==> src/rtl/rv32m_divider.sv <==
// rtl/rv32m_divider.sv - multi-cycle radix-2 restoring divider for RV32M DIV/DIVU/REM/REMU
module rv32m_divider #(
  parameter  int WIDTH = 32,
  localparam int CNT_W = $clog2(WIDTH) + 1
) (
  input  logic             CLK,
  input  logic             nRST,
  input  logic             div_start,
  input  logic [1:0]       div_op,
  input  logic [WIDTH-1:0] dividend,
  input  logic [WIDTH-1:0] divisor,
  input  logic             consume,
  input  logic             flush,
  output logic [WIDTH-1:0] div_result,
  output logic             div_ready,
  output logic             div_busy
);

  typedef enum logic [1:0] {IDLE, BUSY, DONE} state_t;

  state_t           state, state_nxt;
  logic [WIDTH-1:0] q_q, rem_q, dvs_q, result_q;
  logic [CNT_W-1:0] cnt_q;
  logic             sel_rem_q, quot_neg_q, rem_neg_q;

  // Operand conditioning at start; div_op[0]==0 selects the signed flavours.
  logic             signed_op, dividend_neg, divisor_neg;
  logic             div_by_zero, overflow, special;
  logic [WIDTH-1:0] dvd_mag, dvs_mag, special_result;

  always_comb begin
    signed_op    = ~div_op[0];
    dividend_neg = signed_op & dividend[WIDTH-1];
    divisor_neg  = signed_op & divisor[WIDTH-1];
    dvd_mag      = dividend_neg ? -dividend : dividend;
    dvs_mag      = divisor_neg ? -divisor : divisor;
    div_by_zero  = (divisor == '0);
    overflow     = signed_op && (dividend == {1'b1, {(WIDTH-1){1'b0}}}) && (divisor == '1);
    special      = div_by_zero | overflow;
    if (div_by_zero)
      special_result = div_op[1] ? dividend : '1;
    else
      special_result = div_op[1] ? '0 : dividend;
  end

  // One restoring step; the shifted remainder needs WIDTH+1 bits before the compare.
  logic [WIDTH:0]   rem_sh;
  logic             rem_ge;
  logic [WIDTH-1:0] rem_nxt, q_nxt, q_fix, rem_fix, final_result;

  always_comb begin
    rem_sh       = {rem_q, q_q[WIDTH-1]};
    rem_ge       = (rem_sh >= {1'b0, dvs_q});
    rem_nxt      = rem_ge ? (rem_sh[WIDTH-1:0] - dvs_q) : rem_sh[WIDTH-1:0];
    q_nxt        = {q_q[WIDTH-2:0], rem_ge};
    q_fix        = quot_neg_q ? -q_nxt : q_nxt;
    rem_fix      = rem_neg_q ? -rem_nxt : rem_nxt;
    final_result = sel_rem_q ? rem_fix : q_fix;
  end

  always_ff @(posedge CLK or negedge nRST) begin
    if (!nRST) state <= IDLE;
    else       state <= state_nxt;
  end

  always_comb begin
    state_nxt = state;
    if (flush) begin
      state_nxt = IDLE;
    end else begin
      case (state)
        IDLE:    if (div_start) state_nxt = special ? DONE : BUSY;
        BUSY:    if (cnt_q == CNT_W'(1)) state_nxt = DONE;
        DONE:    if (consume) state_nxt = IDLE;
        default: state_nxt = IDLE;
      endcase
    end
  end

  always_comb begin
    div_ready  = (state == DONE);
    div_busy   = (state == BUSY);
    div_result = result_q;
  end

  // A flush freezes the datapath; result_q keeps whatever last completed.
  always_ff @(posedge CLK or negedge nRST) begin
    if (!nRST) begin
      q_q        <= '0;
      rem_q      <= '0;
      dvs_q      <= '0;
      result_q   <= '0;
      cnt_q      <= '0;
      sel_rem_q  <= 1'b0;
      quot_neg_q <= 1'b0;
      rem_neg_q  <= 1'b0;
    end else if (!flush) begin
      case (state)
        IDLE: begin
          if (div_start) begin
            sel_rem_q  <= div_op[1];
            quot_neg_q <= dividend_neg ^ divisor_neg;
            rem_neg_q  <= dividend_neg;
            q_q        <= dvd_mag;
            dvs_q      <= dvs_mag;
            rem_q      <= '0;
            cnt_q      <= CNT_W'(WIDTH);
            if (special) result_q <= special_result;
          end
        end
        BUSY: begin
          q_q   <= q_nxt;
          rem_q <= rem_nxt;
          cnt_q <= cnt_q - 1'b1;
          if (cnt_q == CNT_W'(1)) result_q <= final_result;
        end
        default: ;
      endcase
    end
  end

endmodule
==> config.mk <==
export PLATFORM = ihp-sg13g2
export DESIGN_NAME = rv32m_divider
export DESIGN_NICKNAME = d
export VERILOG_FILES = /design/src/rtl/rv32m_divider.sv
export SDC_FILE = /design/constraint.sdc
export NUM_CORES = 1
export LEC_CHECK = 0
export BUFFER_PORTS_ARGS = -buffer_cell sg13g2_buf_2
export CAP_MARGIN = 20
export CORE_UTILIZATION = 67
export DETAILED_ROUTE_END_ITERATION = 8
export PLACE_DENSITY = 0.9
export REMOVE_ABC_BUFFERS = 1
export SLEW_MARGIN = 15
export SYNTH_ARGS = -nofsm -noshare
export SYNTH_HDL_FRONTEND = slang
export SYNTH_SLANG_ARGS = --single-unit
==> constraint.sdc <==
create_clock -name CLK -period 4.6 [get_ports CLK]
set_input_delay 0.23 -clock CLK [delete_from_list [all_inputs] [get_ports CLK]]
set_output_delay 0.23 -clock CLK [all_outputs]
set_load 0.005 [all_outputs]
==> summary.md <==
| Metric | Value |
|---|---|
| CTS Buf Count | 49 |
| Outcome | finished with violations |
| Vias in the first global route | about 11000 |
| Final #Nets | 1812 |
| Drt via density | around 7.0 |
| Die Y-Extent | 215.9 um |
| MaxCap Viol Count | 0 |
| Hold-fix buffers, CTS | 0 |
| CP endpoint kind | flop |
| Max-fanout violation count | 1 |
| Tap cells | 0 |
| Count of final setup violators | 0 |
| Hold path start | div_op[1] |
| Port Buffer Count | 104 |
| Clock sinks | 139 |
| I/O Pins | 105 |
| Placer Congestion | 0.5269 |
| Area grow syn2layout | 6.216% |
| Final clock skew | ~9.5 ps |
| Worst reg2reg startpoint | dvs_q[0] |
| Total power | 8.869 mW |
| Crit share post-route | between 80% and 90% |
| Die width | 215.9 um |
| Crit Path Class | flop to flop |
| Post-route antenna net violation count | 0 |
| TritonCTS clock tree | done |
| Setup crit start kind | flop |
| Core ar. | roughly 0.032 sq mm |
| Routed wire length per instance | about 27 um |
| Via count | 12270 |
| Maximum level of the CTS H-tree | 5 |
| Period minus WS final | 3754 ps |
| Total gr overflow | 0 |
| Hold Crit Class | input pin to flop |
| Layout Cell Area excl Fill | 0.02328 sq mm |
| Die area | 0.04661 sq mm |
| Crit. Startpoint | dvs_q[0] |
| YS warnings | 1 |
| Synthesized area per cell | 12.79 sq um |
| Setup bufs post-CTS | 0 |
| RSZ-0062 raised after global routing | false |
| Critical path peak fanout | 7 |
| Area post-placement | between 0.02 and 0.025 sq mm |
| Place WS | 717.0 ps |
| Post-route setup TNS | 0 ps |
| DRC | 0 |
| Clk Tree Root Cell | buf_8 |
| Max Freq | ~0.27 GHz |
| Yosys cell types | 33 |
| Clk buf depth | 3 |
| Total routed wirelength | 47150 um |
| Hold Vio Cnt, Final | 0 |
| Slew Limit Fails | 0 |
| 1st-iter DRT viols | 993 |
| Ant diodes | 0 |
| CP Data Required Time | 4830 ps |
| First-pass GRT wire length | ~74000 um |
| Syn Std Cell Area | ~0.022 sq mm |
| Hpwl dp | 36660 um |
| Worst-path clk slew | 20 ps |
| Most frequent cells in the layout | 219 x o21ai_1, 184 x nand2_1, 139 x dfrbpq_1 |
| PwrDens | 380.9 mW/mm^2 |
| Failing checks | fanout limit |
| Slew headroom | 81.44% |
| # fillers | 1479 |
| Initial antenna violation count | 0 |
| Most common cell after layout, fill and taps aside | o21ai_1 |
| Skew-Pair Late Insertion Delay | about 370 ps |
| Worst vdd ir | 0.01022 V |
| Largest net degree at the start of global routing | 17 |
| Synthesized netlist cell count | 1714 |
| Drt pass-1 iters | 5 |
| Slew @ Worst Pin | ~470 ps |
| Row count | 47 |
| Critical path arrival | 3980 ps |
| Worst setup margin | 846.5 ps |
| Flops & latches, synth | between 100 and 150 |
| Fraction of layout cells with a size suffix above 1 | 9.200% |
| Seq/Total Area, Yosys | 31.06% |
| Initial core utilization | roughly two thirds |
| Pleak | 697.9 nW |
| Total Routing Usage GR | 13.35% |
| Post-cts resize count | 0 |
==> routing by layer <==
metal	GRT usage, %	vias to the layer above	wire length, um
Metal3	19.31	700	19350
Metal5	0	-	123
Metal2	35.27	5640	23630
Metal4	0.5222	22	4042
Metal1	-	5906	-
==> power breakdown <==
| group | switching, mW | total (mW) | internal (mW) |
|---|---|---|---|
| combinational | 2.74 | 4.57 | 1.83 |
| sequential | 0.433 | 2.81 | 2.37 |
| clock | 0.456 | 1.49 | 1.04 |
==> cells by family (layout without fill, tap and decap cells) <==
group / count (synthesis) / in the layout / share of synthesized area (%)
buffers and inverters: 304 / 340 / 10.55
xor gates and xnor gates: 187 / 187 / 12.38
AOI/OAI and AO/OA: 413 / 413 / 18.35
DFF: 139 / 139 / 31.06
muxes: 19 / 19 / 1.573
and+or+nand+nor: 652 / 652 / 26.08
==> metrics by stage <==
step           hold slack, ps  util, %  cells
6_report                55.31    72.62   1750
5_1_grt                 29.27    72.62   1750
4_1_cts                 27.82    72.62   1750
3_5_place_dp            275.1    67.74   1690
3_3_place_gp            274.6    67.74   1690
2_1_floorplan           262.5        -   1470
==> cells in the mapped netlist (all sizes together) <==
| cell | count | area (sq um) |
|---|---|---|
| a21o | 16 | 203.2 |
| inv | 60 | 326.6 |
| a221oi | 30 | 435.5 |
| dfrbpq | 139 | 6809 |
| or4 | 6 | 87.09 |
| and3 | 9 | 114.3 |
| or2 | 27 | 244.9 |
| and4 | 7 | 101.6 |
| nand3 | 30 | 272.2 |
| a21oi | 118 | 1070 |
| nor3 | 48 | 457.2 |
| nand3b | 10 | 127.0 |
| xor2 | 65 | 943.5 |
| and2 | 17 | 154.2 |
| nand4 | 33 | 359.3 |
| mux2 | 19 | 344.7 |
| xnor2 | 122 | 1771 |
| nor2 | 139 | 1012 |
| nand2b | 41 | 372.0 |
| nor4 | 40 | 468.1 |
| o21ai | 219 | 1987 |
| buf | 244 | 1987 |
| or3 | 15 | 190.5 |
| a22oi | 30 | 325.5 |
| nand2 | 184 | 1335 |
| nor2b | 46 | 420.9 |
==> flip-flops by register name, indices dropped and copies added (netlist names) <==
signal / flops
cnt_q: 6
rem_q: 32
dvs_q: 32
sel_rem_q: 1
state: 2
rem_neg_q: 1
div_result: 32
quot_neg_q: 1
q_q: 32
==> path summary, 6_finish.rpt <==
kind	slack, ps	end	cells past startpoint
min in group asynchronous	70	div_result[4]	1
max in group asynchronous	3220	rem_q[31]	6
max reg2reg	850	div_result[31]	16
min reg2reg	280	div_result[28]	2
max	850	div_result[31]	16
min	60	sel_rem_q	3
==> cell type report <==
| type | instances | area (sq um) | share of cell area [%] |
|---|---|---|---|
| flip-flops and latches | 139 | 6809 | 29.24 |
| multi-input cells | 1271 | 12800 | 54.97 |
| clock buffers | 49 | 1504 | 6.460 |
| clock inverters | 11 | 59.88 | 0.2571 |
| repair buffers | 220 | 1785 | 7.668 |
| inverters | 60 | 326.6 | 1.403 |
==> critical path: stages (launching register included) <==
cell and delay [ps]:
dfrbpq_1 230, nor2b_1 260, o21ai_1 160, a221oi_1 230, or3_1 220, nand4_1 260, and3_1 240, buf_1 160
o21ai_1 140, xnor2_1 260, nand4_1 210, nor4_2 250, nand3_1 250, nor4_2 320, nand4_1 190, mux2_1 160
o21ai_1 70
Power figures use the tool's default switching activity.
